--- src/rtl/vga_capture_rx.sv ---
// Recovers pixel/line position from VGA sync edges, locks to the nominal frame timing and
// emits one registered frame-buffer write (1 bit per colour) per active pixel, 1 clk after its sample.
module vga_capture_rx #(
  parameter int H_TOTAL  = 800,
  parameter int V_TOTAL  = 525,
  parameter int H_START  = 144,
  parameter int V_START  = 35,
  parameter int H_ACTIVE = 640,
  parameter int V_ACTIVE = 480
) (
  input  logic        clk,
  input  logic        rst,
  input  logic        pix_en,
  input  logic        hsynch,
  input  logic        vsynch,
  input  logic [7:0]  vga_red,
  input  logic [7:0]  vga_green,
  input  logic [7:0]  vga_blue,
  output logic        wr_en,
  output logic [18:0] wr_addr,
  output logic [2:0]  wr_data,
  output logic        locked,
  output logic        frame_done,
  output logic        timing_err
);

  localparam logic [11:0] HT_L      = 12'(H_TOTAL);
  localparam logic [10:0] VT_L      = 11'(V_TOTAL);
  localparam logic [10:0] HS_L      = 11'(H_START);
  localparam logic [10:0] HE_L      = 11'(H_START + H_ACTIVE);
  localparam logic [9:0]  VS_L      = 10'(V_START);
  localparam logic [9:0]  VE_L      = 10'(V_START + V_ACTIVE);
  localparam logic [18:0] LAST_ADDR = 19'(H_ACTIVE * V_ACTIVE - 1);

  typedef enum logic [1:0] {SEARCH, MEASURE, LOCKED} state_t;

  state_t      state;
  logic        prev_hs, prev_vs, vs_pend, bad_flag, skip_line;
  logic [10:0] p;
  logic [9:0]  q;
  logic [18:0] addr_cnt;

  logic        hs_fall, vs_fall, boundary;
  logic [10:0] p_nxt;
  logic [9:0]  q_nxt;
  logic [11:0] line_len;
  logic [10:0] frame_len;
  logic        line_bad, line_chk, frame_bad, active, err, wr_go;
  logic [18:0] addr_cur;
  logic        unused;

  assign unused = ^{vga_red[6:0], vga_green[6:0], vga_blue[6:0]};

  always_comb begin
    hs_fall   = prev_hs & ~hsynch;
    vs_fall   = prev_vs & ~vsynch;
    boundary  = hs_fall & (vs_pend | vs_fall);
    line_len  = {1'b0, p} + 12'd1;
    frame_len = {1'b0, q} + 11'd1;
    p_nxt     = hs_fall ? 11'd0 : ((p == 11'h7FF) ? p : p + 11'd1);
    q_nxt     = q;
    if (boundary)
      q_nxt = 10'd0;
    else if (hs_fall && q != 10'h3FF)
      q_nxt = q + 10'd1;
    line_bad  = hs_fall && (line_len != HT_L);
    // the first line after leaving SEARCH started at an unknown point
    line_chk  = line_bad && !skip_line;
    frame_bad = boundary && (frame_len != VT_L);
    active    = (p_nxt >= HS_L) && (p_nxt < HE_L) && (q_nxt >= VS_L) && (q_nxt < VE_L);
    err       = (state == LOCKED) && (line_bad || frame_bad);
    wr_go     = (state == LOCKED) && !err && active;
    addr_cur  = boundary ? 19'd0 : addr_cnt;
  end

  always_ff @(posedge clk or posedge rst) begin
    if (rst) begin
      state      <= SEARCH;
      prev_hs    <= 1'b1;
      prev_vs    <= 1'b1;
      vs_pend    <= 1'b0;
      bad_flag   <= 1'b0;
      skip_line  <= 1'b0;
      p          <= '0;
      q          <= '0;
      addr_cnt   <= '0;
      wr_en      <= 1'b0;
      wr_addr    <= '0;
      wr_data    <= '0;
      locked     <= 1'b0;
      frame_done <= 1'b0;
      timing_err <= 1'b0;
    end else begin
      wr_en      <= 1'b0;
      frame_done <= 1'b0;
      timing_err <= 1'b0;
      if (pix_en) begin
        prev_hs <= hsynch;
        prev_vs <= vsynch;
        p       <= p_nxt;
        q       <= q_nxt;
        vs_pend <= (vs_pend | vs_fall) & ~boundary;
        if (boundary)
          addr_cnt <= '0;
        if (wr_go) begin
          wr_en      <= 1'b1;
          wr_addr    <= addr_cur;
          wr_data    <= {vga_red[7], vga_green[7], vga_blue[7]};
          frame_done <= (addr_cur == LAST_ADDR);
          if (addr_cur != LAST_ADDR)
            addr_cnt <= addr_cur + 19'd1;
        end
        case (state)
          SEARCH: begin
            if (boundary) begin
              state     <= MEASURE;
              bad_flag  <= 1'b0;
              skip_line <= 1'b1;
            end
          end
          MEASURE: begin
            if (hs_fall) begin
              skip_line <= 1'b0;
              if (boundary) begin
                if (!bad_flag && !line_chk && !frame_bad) begin
                  state  <= LOCKED;
                  locked <= 1'b1;
                end
                bad_flag <= 1'b0;
              end else if (line_chk) begin
                bad_flag <= 1'b1;
              end
            end
          end
          LOCKED: begin
            // a mid-frame line error poisons the rest of that frame's measurement
            if (err) begin
              state      <= MEASURE;
              locked     <= 1'b0;
              timing_err <= 1'b1;
              bad_flag   <= ~boundary;
            end
          end
          default: state <= SEARCH;
        endcase
      end
    end
  end

endmodule

--- config.mk ---
export PLATFORM = asap7
export DESIGN_NAME = vga_capture_rx
export DESIGN_NICKNAME = d
export VERILOG_FILES = /design/src/rtl/vga_capture_rx.sv
export SDC_FILE = /design/constraint.sdc
export NUM_CORES = 1
export LEC_CHECK = 0
export BUFFER_PORTS_ARGS = -buffer_cell BUFx2_ASAP7_75t_R
export CAP_MARGIN = 0
export CORE_MARGIN = 2
export CORE_UTILIZATION = 56
export CORNER = TC
export CTS_CLUSTER_SIZE = 30
export DETAILED_ROUTE_END_ITERATION = 8
export MAX_ROUTING_LAYER = M5
export PLACE_DENSITY_LB_ADDON = 0.15
export SETUP_SLACK_MARGIN = 15.0
export SKIP_LAST_GASP = 1
export SYNTH_ARGS = -nofsm -noshare
export SYNTH_HDL_FRONTEND = slang
export SYNTH_SLANG_ARGS = --single-unit
--- constraint.sdc ---
# times in ps, capacitances in fF
create_clock -name clk -period 540 [get_ports clk]
set_clock_uncertainty 15 [all_clocks]
set_input_delay 81 -clock clk [delete_from_list [all_inputs] [get_ports clk]]
set_output_delay 81 -clock clk [all_outputs]
set_load 5 [all_outputs]
==> key figures, run 1 <==
Final layout
  – Area of the multi-input gates: 33.2 um2
  – Most frequent cells in the layout: 73 x DFFASRHQNx1, 73 x TIEHIx1, 67 x INVx1
  – Fill cell total of the finished layout: 579
  – Layout cell share with drive strength beyond 1: 26.3%
  – Register area: 27.7 um2
  – Layout Utilization: 65.4%
  – Final instance area: 74.8 um2
  – Area delta synth->final: 12.2%
  – Fin nets: 622
  – Fin cells: 676
  – Diodes inserted: 0

Placed design
  – GPL Wtd Cong: 0.535
  – DP Cell Count: 660
  – DP HPWL: 884 um
  – Pre-CTS setup slack: 30.6 ps
  – Post-DP Area: 73.0 um2
  – Port bufs: 33

Setup path
  – Reg2reg path depth: 9
  – CP Capture Type: register
  – Startpoint Class: register
  – Worst EP arrival: 525 ps
  – Cell at the slowest stage of the critical path: DFFASRHQNx1
  – Critical path type: reg -> reg
  – Worst path max stage delay: 79 ps
  – WP data required: 572 ps
  – Critical R2R Launch: q[7]$_DFFE_PP0P_
  – CP Cell Sequence: OR4x1 > OR3x2 > AO21x1 > AO221x1 > OA211x2 > OR4x2 > INVx3 > AND4x1 > XNOR2x2
  – Worst Path Max Fanout: 34
  – R2R setup slack: 47 ps
  – Reg-to-Reg End: addr_cnt[14]$_DFFE_PP0P_

Die
  – Die Width: 14.9 um
  – Number of placed I/O pins: 55
  – # rows: 39
  – Die Ht: 14.9 um
  – Core Area: 114 um2
  – Initial Util: 58.3%
  – Total die area: 222 um2

STA
  – Setup_tns: 0 ps
  – Slew @ Worst Pin: 140 ps
  – Final hold viol count: 0
  – Final min period: 493 ps
  – Count of final setup violators: 0
  – Slew Limit Fails: 0
  – Fin crit share: 91.3%
  – Worst slew margin: 56.4%
  – Worst hold slack: 24.4 ps
  – Final setup margin: 46.9 ps
  – RSZ-0062 raised after global routing: false
  – Fmax: 2030 MHz

Detailed routing
  – Via count: 4737
  – # DRC: 0
  – DR iter-0 viols: 151
  – Detailed Routing Iterations Pass 1: 4
  – Vias per cell: 7.01
  – Antenna Nets Post-Route: 0
  – Routed wl M4: 97 um
  – M3 routed WL: 639 um
  – Wl on M2: 464 um
  – Final WL: 1230 um
  – Drt wl/cell: 1.82 um

Power
  – Cell area power density: 5220 mW/mm2
  – Peak supply drop: 2.82 mV
  – Tot Pwr: 0.390 mW
  – Static leakage: 56.1 nW

Logic synthesis
  – Cell accounting for the most synthesized area: DFFASRHQNx1
  – Ys Warns: 1
  – Synth area leaders: DFFASRHQNx1 42%, AO21x1 6.4%, OA21x2 5.1%
  – Netlist cell types: 38
  – Register area share after synthesis: 41.5%
  – Mean Syn Cell Area: 0.134 um2
  – Syn Std Cell Area: 66.7 um2
  – Yosys reg bits: 73
  – Syn Inst Count: 497
  – Yosys top cell area share: 41.5%

GRT
  – Largest net degree at the start of global routing: 36
  – Vias in the first global route: 4400
  – Global Route M4 Usage: 1.44%
  – Global-route wire length before repair: 2060 um
  – Gr busiest metal: M2
  – M2 GRT Util: 15.2%
  – Gr usage total: 8.81%
  – M3 Use GR: 14.1%
  – Remaining global-route overflow: 0

CTS
  – Resize count post-CTS: 0
  – Clk Latency, worst-skew pair: 65 ps
  – Root Driver: BUFx4
  – Total CTS buffers: 9
  – Number of hold buffers added after CTS: 0
  – TritonCTS Sinks: 73
  – Total number of H-tree levels: 3
  – Bufs on Longest Clock Path: 2
  – Setup Buffers After CTS: 0
  – Reg clk slew, reported paths: 25 ps
  – CTS tree: built

Status
  – Status: finished clean

Run
  – Number of max-cap violations: 0

Hold path
  – Min-Delay Path Class: in -> async
==> worst max path at each step <==
stage                             start                        to  slack [ps]  depth (start not counted)
finish                 q[7]$_DFFE_PP0P_  addr_cnt[14]$_DFFE_PP0P_          47                          9
global route        prev_hs$_DFFE_PP1P_  addr_cnt[15]$_DFFE_PP0P_          35                          9
CTS                    q[7]$_DFFE_PP0P_  addr_cnt[14]$_DFFE_PP0P_          46                          9
detailed placement               hsynch  addr_cnt[14]$_DFFE_PP0P_          31                         10
global placement                 hsynch  addr_cnt[15]$_DFFE_PP0P_          34                         10
floorplan              q[2]$_DFFE_PP0P_   addr_cnt[7]$_DFFE_PP0P_          79                         12
==> worst max-delay path: cells and delay by family (launching register included) <==
kind	cells	cell delay (ps)
buffers and inverters	1	41
AO/OA/AOI/OAI	3	95
AND/OR/NAND/NOR	4	217
XOR/XNOR	1	25
flip-flops	1	79
==> flip-flops by register name, indices dropped and copies added (netlist names) <==
name        flops
p              11
bad_flag        1
state           2
vs_pend         1
wr_addr        19
timing_err      1
skip_line       1
prev_hs         1
locked          1
wr_data         3
frame_done      1
wr_en           1
q              10
prev_vs         1
addr_cnt       19
==> power breakdown <==
group	leakage, nW	total [mW]	internal [mW]	switching [mW]
sequential	11.1	0.150	0.133	0.0169
combinational	42.8	0.130	0.0554	0.0746
clock	2.16	0.110	0.0487	0.0617
total	56.1	0.390	0.237	0.153
==> synthesized netlist by cell type <==
cell type and n:
AND4x1 12, AOI21x1 11, NAND2x1 18, OAI21x1 17
AOI22x1 4, BUFx2 26, TIEHIx1 1, AO221x1 3
NOR2x1 24, NOR3x1 4, AOI211x1 1, OA21x2 33
AND5x1 5, AO21x1 49, OAI22x1 6, AO211x2 2
OR3x1 17, NAND3x1 1, AO32x1 5, OR3x2 1
OR4x1 18, DFFASRHQNx1 73, AND2x2 14, OR5x1 5
BUFx4f 1, OA211x2 8, OA22x2 1, AND3x1 27
OR2x2 21, BUFx3 5, AO31x2 2, OR4x2 1
XNOR2x1 1, INVx3 1, OA31x2 2, INVx1 68
BUFx6f 2, XNOR2x2 7
==> area by class of cell <==
cell class                      instances  area share [%]
Multi-Input combinational cell        320            44.3
Sequential cell                        73            37.0
Timing Repair Buffer                   47            4.93
Tie cell                               73            4.27
Inverter                               69            4.09
Tap cell                               78            3.04
Clock buffer                           11            1.73
Clock inverter                          5           0.604
==> cell families after synthesis <==
| family | synth area share, % |
|---|---|
| flip-flops | 41.5 |
| buffers and inverters | 8.68 |
| other | 0.0656 |
| AND/OR/NAND/NOR | 23.8 |
| AO/OA/AOI/OAI | 24.0 |
| XOR/XNOR | 1.95 |
==> metal layers <==
| layer | up-vias | share of wire (%) |
|---|---|---|
| M4 | 32 | 7.9 |
| M1 | 1836 | - |
| M5 | 0 | 2.4 |
| M3 | 261 | 52 |
| M2 | 2608 | 38 |
| M6 | 0 | 0 |
| M7 | - | 0 |
Power figures use the tool's default switching activity.
==> run 2: changes to the inputs <==
--- a/config.mk
+++ b/config.mk
@@ -15,7 +15,6 @@
 export MAX_ROUTING_LAYER = M5
 export PLACE_DENSITY_LB_ADDON = 0.15
 export SETUP_SLACK_MARGIN = 15.0
-export SKIP_LAST_GASP = 1
 export SYNTH_ARGS = -nofsm -noshare
 export SYNTH_HDL_FRONTEND = slang
 export SYNTH_SLANG_ARGS = --single-unit
==> constraint.sdc (replaced) <==
# times in ps, capacitances in fF
create_clock -name clk -period 600 [get_ports clk]
set_clock_uncertainty 15 [all_clocks]
set_input_delay 90 -clock clk [delete_from_list [all_inputs] [get_ports clk]]
set_output_delay 90 -clock clk [all_outputs]
set_load 5 [all_outputs]
==> run 2 against run 1 <==
Net effect: register-to-register slack gained 30 ps; combinational power shrank 16%; largest power group unchanged; routed wire length grew 0.57%; critical endpoint is now addr_cnt[12]$_DFFE_PP0P_.
==> key figures, run 2 (synthesized netlist as in run 1, its figures left out) <==
Final layout
  – Layout cell share with drive strength beyond 1: 25.4% (-0.87 points)
  – Area of the multi-input gates: 33.2 um2 (unchanged)
  – Area delta synth->final: 11.1%
  – Register area: 27.7 um2 (unchanged)
  – Most frequent cells in the layout: 73 x DFFASRHQNx1, 73 x TIEHIx1, 67 x INVx1
  – Fill cell total of the finished layout: 636 (+9.8%)
  – Final instance area: 74.1 um2 (-0.96%)
  – Diodes inserted: 0 (unchanged)
  – Top Registers: addr_cnt x19, wr_addr x19, p x11
  – Fin nets: 616 (-0.96%)

Power
  – Static leakage: 54.8 nW (-2.3%)
  – Sw frac: 39.1% (-0.23 points)
  – Peak supply drop: 2.54 mV (-9.7%)
  – Int Pwr: 0.209 mW (-12%)
  – Clock share of power: 27.5% (-0.8 points)
  – Switch Pwr: 0.134 mW (-13%)
  – Cell area power density: 4620 mW/mm2 (-11%)
  – Gate power share: 31.9% (-1.4 points)
  – Sequential Power Share: 40.6% (+2.3 points)
  – Tot Pwr: 0.343 mW (-12%)

CTS
  – Resize count post-CTS: 0 (unchanged)
  – Setup Buffers After CTS: 0 (unchanged)
  – TritonCTS Sinks: 73 (unchanged)
  – Total number of H-tree levels: 3 (unchanged)
  – Total CTS buffers: 9 (unchanged)
  – Root Driver: BUFx4
  – CTS tree: built
  – Reg clk slew, reported paths: 24 ps (about the same)
  – Number of hold buffers added after CTS: 0 (unchanged)
  – Clk Latency, worst-skew pair: 64 ps (about the same)
  – Bufs on Longest Clock Path: 2 (unchanged)

Detailed routing
  – DR iter-0 viols: 127 (-16%)
  – M3 routed WL: 656 um (+2.7%)
  – # DRC: 0 (unchanged)
  – Final WL: 1240 um (+0.57%)
  – Routed wl M4: 82 um (-15%)
  – Wl on M2: 475 um (+2.4%)
  – Vias per cell: 7.02 (+0.19%)
  – Drt wl/cell: 1.85 um (+1.6%)
  – Max layer used: M5
  – Antenna Nets Post-Route: 0 (unchanged)
  – Via count: 4697 (-0.84%)
  – Detailed Routing Iterations Pass 1: 3 (-1)

Placed design
  – Post-DP Area: 72.5 um2 (-0.80%)
  – Pre-CTS setup slack: 62.7 ps (+32.1 ps)
  – DP HPWL: 889 um (+0.55%)
  – Port bufs: 33 (unchanged)
  – GPL Wtd Cong: 0.557 (+4.1%)

GRT
  – Vias in the first global route: 4457 (+1.3%)
  – Largest net degree at the start of global routing: 53 (+47%)
  – Remaining global-route overflow: 0 (unchanged)
  – Gr usage total: 8.80% (about the same)
  – Global-route wire length before repair: 2070 um (+0.58%)

Die
  – Die Ht: 14.9 um (unchanged)
  – Initial Util: 58.3% (unchanged)
  – Total die area: 222 um2 (unchanged)
  – Core Area: 114 um2 (unchanged)
  – # rows: 39 (unchanged)
  – Number of placed I/O pins: 55 (unchanged)
  – Die Width: 14.9 um (unchanged)

STA
  – RSZ-0062 raised after global routing: false
  – Fin crit share: 87.2% (-4.1 points)
  – Slew @ Worst Pin: 227 ps (+87.7 ps)
  – Worst hold slack: 36.5 ps (+12.1 ps)
  – Setup_tns: 0 ps (unchanged)
  – Worst slew margin: 29.0% (-27 points)
  – Final hold viol count: 0 (unchanged)
  – Count of final setup violators: 0 (unchanged)
  – Slew Limit Fails: 0 (unchanged)
  – Final setup margin: 76.8 ps (+30.0 ps)
  – Fmax: 1910 MHz (-5.7%)
  – Final min period: 523 ps (+30.0 ps)

Setup path
  – Largest delay share family, worst path: simple AND/OR/NAND/NOR gates
  – Critical path type: reg -> reg
  – Worst EP arrival: 551 ps (+26 ps)
  – CP Cell Sequence: OR4x1 > OR3x2 > AO21x1 > AO221x1 > OA211x2 > OR4x2 > BUFx3 > OR4x1 > XNOR2x1
  – Worst Path Max Fanout: 31 (-8.8%)
  – CP bufs+invs: 1 (unchanged)
  – Startpoint Class: register
  – CP Capture Type: register
  – Worst path max stage delay: 88 ps (+8 ps)
  – Cell at the slowest stage of the critical path: DFFASRHQNx1
  – WP data required: 628 ps (+56 ps)
  – Cell mode on critical path: OR4x1

Hold path
  – Min-Delay Path Class: in -> reg

Run
  – Number of max-cap violations: 0 (unchanged)

Status
  – Status: finished clean
run 2: changes by cell type in the layout (fill, tap and decap cells not counted):
| cell | delta |
|---|---|
| INVx6 | -1 |
| BUFx6f | -1 |
| INVx4 | -1 |
| INVx3 | +1 |
| BUFx3 | -5 |
run 2: final cells by class:
type                    instances  share of cell area (%)
clock buffers                  11                    1.75
well taps                      78                    3.07
flip-flops and latches         73                    37.4
repair buffers                 41                    4.19
inverters                      69                    4.13
multi-input cells             320                    44.8
clock inverters                 4                   0.433
tie cells                      73                    4.31
run 2: worst paths after layout:
check                                   startpoint                        to  slack, ps  cells after the start
max in group asynchronous                      rst     skip_line$_DFFE_PP0P_        390                      3
worst max register to register    q[0]$_DFFE_PP0P_  addr_cnt[12]$_DFFE_PP0P_         77                      9
min in group asynchronous                      rst    wr_addr[7]$_DFFE_PP0P_         60                      2
worst min register to register  locked$_DFFE_PP0P_        locked$_DFFE_PP0P_         41                      1
worst min-delay path                        vsynch       prev_vs$_DFFE_PP1P_         37                      2
worst max-delay path              q[0]$_DFFE_PP0P_  addr_cnt[12]$_DFFE_PP0P_         77                      9
run 2: power by group through the flow:
stage	registers (mW)	logic [mW]	clock network, mW
final	0.139	0.109	0.0942
after global routing	0.140	0.115	0.0998
after CTS	0.139	0.109	0.0954
after detailed placement	0.142	0.109	0
after global placement	0.142	0.107	0
after floorplan	0.136	0.100	0
run 2: metal layers:
layer  global-route usage [%]  vias to the layer above
M7                          -                        -
M6                          -                        0
M5                       1.65                        0
M4                       1.63                       32
M3                       14.6                      225
M2                       14.7                     2617
M1                          -                     1823
run 2: through the flow:
| step | utilization, % | std cells |
|---|---|---|
| after floorplan | - | 569 |
| after detailed placement | 63.4 | 654 |
| after CTS | 64.8 | 669 |
| after global routing | 64.8 | 669 |
| after global placement | 63.4 | 654 |
| final | 64.8 | 669 |
run 2: worst reg2reg max path, stage by stage, from the launching register on:
cell and delay (ps):
DFFASRHQNx1 88, OR4x1 77, OR3x2 58, AO21x1 25
AO221x1 35, OA211x2 38, OR4x2 51, BUFx3 46
OR4x1 55, XNOR2x1 15
==> run 3: changes to the inputs <==
--- a/config.mk
+++ b/config.mk
@@ -5,10 +5,11 @@
 export SDC_FILE = /design/constraint.sdc
 export NUM_CORES = 1
 export LEC_CHECK = 0
+export ABC_CLOCK_PERIOD_IN_PS = 600
 export BUFFER_PORTS_ARGS = -buffer_cell BUFx2_ASAP7_75t_R
 export CAP_MARGIN = 0
 export CORE_MARGIN = 2
-export CORE_UTILIZATION = 56
+export CORE_UTILIZATION = 50
 export CORNER = TC
 export CTS_CLUSTER_SIZE = 30
 export DETAILED_ROUTE_END_ITERATION = 8
==> run 3 against run 2 <==
Net effect: routed wire length grew 2.9%; design area grew 0.57%; sequential share of layout area shrank 0.21 points; critical path type unchanged; utilization shrank 7.4 points; non-clock buffer count is the same; first-iteration DRC count shrank 6.3%; largest power group unchanged; clock power grew 8%; final cell count grew 1.0%; worst setup slack gained 2.0 ps.
==> key figures, run 3 (synthesized netlist as in run 1, its figures left out) <==
Status
  – Status: finished clean

Die
  – Core Area: 130 um2 (+14%)
  – Total die area: 242 um2 (+8.7%)
  – Die Ht: 15.5 um (+4.3%)
  – Die Width: 15.5 um (+4.3%)
  – Initial Util: 51.3% (-7.0 points)
  – # rows: 42 (+7.7%)
  – Number of placed I/O pins: 55 (unchanged)

Hold path
  – Min-Delay Path Class: in -> reg

Placed design
  – GPL Wtd Cong: 0.571 (+2.6%)
  – Port bufs: 33 (unchanged)
  – Pre-CTS setup slack: 68.4 ps (+5.67 ps)
  – DP Cell Count: 660 (+0.92%)
  – DP HPWL: 888 um (-0.16%)

Detailed routing
  – Max layer used: M5
  – Detailed Routing Iterations Pass 1: 4 (+1)
  – Vias per cell: 7.08 (+0.86%)
  – Final WL: 1280 um (+2.9%)
  – Antenna Nets Post-Route: 0 (unchanged)
  – Routed wl M4: 83 um (+1.2%)
  – M3 routed WL: 651 um (-0.76%)
  – Wl on M2: 505 um (+6.3%)
  – DR iter-0 viols: 119 (-6.3%)
  – Via count: 4787 (+1.9%)
  – # DRC: 0 (unchanged)
  – Drt wl/cell: 1.89 um (+1.8%)

Final layout
  – Fin cells: 676 (+1.0%)
  – Fin nets: 616 (unchanged)
  – Diodes inserted: 0 (unchanged)
  – Most frequent cells in the layout: 73 x DFFASRHQNx1, 73 x TIEHIx1, 67 x INVx1
  – Area of the multi-input gates: 33.2 um2 (unchanged)
  – Area delta synth->final: 11.8%
  – Fill cell total of the finished layout: 724 (+14%)
  – Top Registers: addr_cnt x19, wr_addr x19, p x11
  – Register area: 27.7 um2 (unchanged)
  – Layout cell share with drive strength beyond 1: 25.5% (+0.13 points)

Power
  – Sequential Power Share: 39.7% (-0.9 points)
  – Tot Pwr: 0.350 mW (+2.3%)
  – Peak supply drop: 2.03 mV (-20%)
  – Clock share of power: 29.1% (+1.6 points)
  – Switch Pwr: 0.135 mW (+0.98%)
  – Gate power share: 31.2% (-0.7 points)
  – Static leakage: 55.1 nW (+0.65%)
  – Int Pwr: 0.215 mW (+3.1%)
  – Sw frac: 38.6% (-0.49 points)
  – Cell area power density: 4700 mW/mm2 (+1.7%)

Setup path
  – CP Capture Type: register
  – Critical path type: reg -> reg
  – CP bufs+invs: 1 (unchanged)
  – Worst path max stage delay: 88 ps (about the same)
  – WP data required: 631 ps (+3 ps)
  – CP Cell Sequence: OR4x1 > OR3x2 > AO21x1 > AO221x1 > OA211x2 > OR4x2 > BUFx3 > OR4x1 > XNOR2x1
  – R2R setup slack: 79 ps (+2 ps)
  – Cell mode on critical path: OR4x1
  – Largest delay share family, worst path: simple AND/OR/NAND/NOR gates
  – Worst Path Max Fanout: 31 (unchanged)
  – Startpoint Class: register
  – Worst EP arrival: 552 ps (about the same)
  – Cell at the slowest stage of the critical path: DFFASRHQNx1

GRT
  – Global-route wire length before repair: 2110 um (+2.2%)
  – Remaining global-route overflow: 0 (unchanged)
  – Largest net degree at the start of global routing: 44 (-17%)
  – Gr usage total: 8.46% (-0.34 points)
  – Vias in the first global route: 4403 (-1.2%)

CTS
  – Reg clk slew, reported paths: 24 ps (about the same)
  – Clk Latency, worst-skew pair: 64 ps (about the same)
  – Total CTS buffers: 9 (unchanged)
  – Root Driver: BUFx4
  – Setup Buffers After CTS: 0 (unchanged)
  – TritonCTS Sinks: 73 (unchanged)
  – Bufs on Longest Clock Path: 2 (unchanged)
  – CTS tree: built
  – Resize count post-CTS: 0 (unchanged)
  – Number of hold buffers added after CTS: 0 (unchanged)
  – Total number of H-tree levels: 3 (unchanged)

STA
  – RSZ-0062 raised after global routing: false
  – Final min period: 521 ps (-2.04 ps)
  – Slew Limit Fails: 0 (unchanged)
  – Setup_tns: 0 ps (unchanged)
  – Fin crit share: 86.9% (-0.34 points)
  – Slew @ Worst Pin: 151 ps (-76.1 ps)
  – Final hold viol count: 0 (unchanged)
  – Count of final setup violators: 0 (unchanged)
  – Final setup margin: 78.9 ps (+2.04 ps)
  – Fmax: 1920 MHz (+0.39%)
  – Worst slew margin: 52.8% (+24 points)

Run
  – Number of max-cap violations: 0 (unchanged)
[run 3: changes by cell type in the layout (fill, tap and decap cells not counted), sizes merged]
| cell | change |
|---|---|
| INV | -1 |
| BUF | +2 |
[run 3: metal layers]
layer	track usage, %	vias to the layer above
M7	-	-
M6	-	0
M5	2.15	0
M4	1.55	32
M3	13.2	230
M2	14.7	2702
M1	-	1823
[run 3: area by class of cell]
class / count / share of cell area (%)
Sequential cell: 73 / 37.1
Clock inverter: 3 / 0.352
Clock buffer: 13 / 2.07
Multi-Input combinational cell: 320 / 44.5
Tap cell: 84 / 3.29
Timing Repair Buffer: 41 / 4.25
Inverter: 69 / 4.11
Tie cell: 73 / 4.29
[run 3: path summary, 6_finish.rpt]
kind                            depth (start not counted)                  endpoint                    from
worst max-delay path                                    9  addr_cnt[12]$_DFFE_PP0P_        q[3]$_DFFE_PP0P_
worst min-delay path                                    2       prev_vs$_DFFE_PP1P_                  vsynch
worst max register to register                          9  addr_cnt[12]$_DFFE_PP0P_        q[3]$_DFFE_PP0P_
worst min register to register                          1    wr_addr[0]$_DFFE_PP0P_  wr_addr[0]$_DFFE_PP0P_
max in group asynchronous                               3     skip_line$_DFFE_PP0P_                     rst
min in group asynchronous                               2           wr_en$_DFF_PP0_                     rst
[run 3: through the flow]
stage | utilization, % | cell area (um2) | hold slack [ps]
after floorplan | - | 69.8 | 39.7
after global placement | 56.0 | 72.7 | 41.4
after detailed placement | 56.0 | 72.7 | 42.0
after CTS | 57.4 | 74.5 | 32.6
after global routing | 57.4 | 74.5 | 30.1
final | 57.4 | 74.5 | 34.7
[run 3: worst register-to-register path: cells and delay by family, from the launching register on]
kind                   cells  stage delay [ps]
flip-flops                 1               88
XOR/XNOR                   1               14
AO/OA/AOI/OAI              3               98
AND/OR/NAND/NOR            4              244
buffers and inverters      1               44
[run 3: power by group through the flow]
stage / Sequential, mW / Combinational (mW) / Clock [mW]
after detailed placement: 0.142 / 0.109 / 0
after CTS: 0.139 / 0.110 / 0.103
after floorplan: 0.136 / 0.100 / 0
final: 0.139 / 0.109 / 0.102
after global placement: 0.142 / 0.108 / 0
after global routing: 0.141 / 0.115 / 0.109
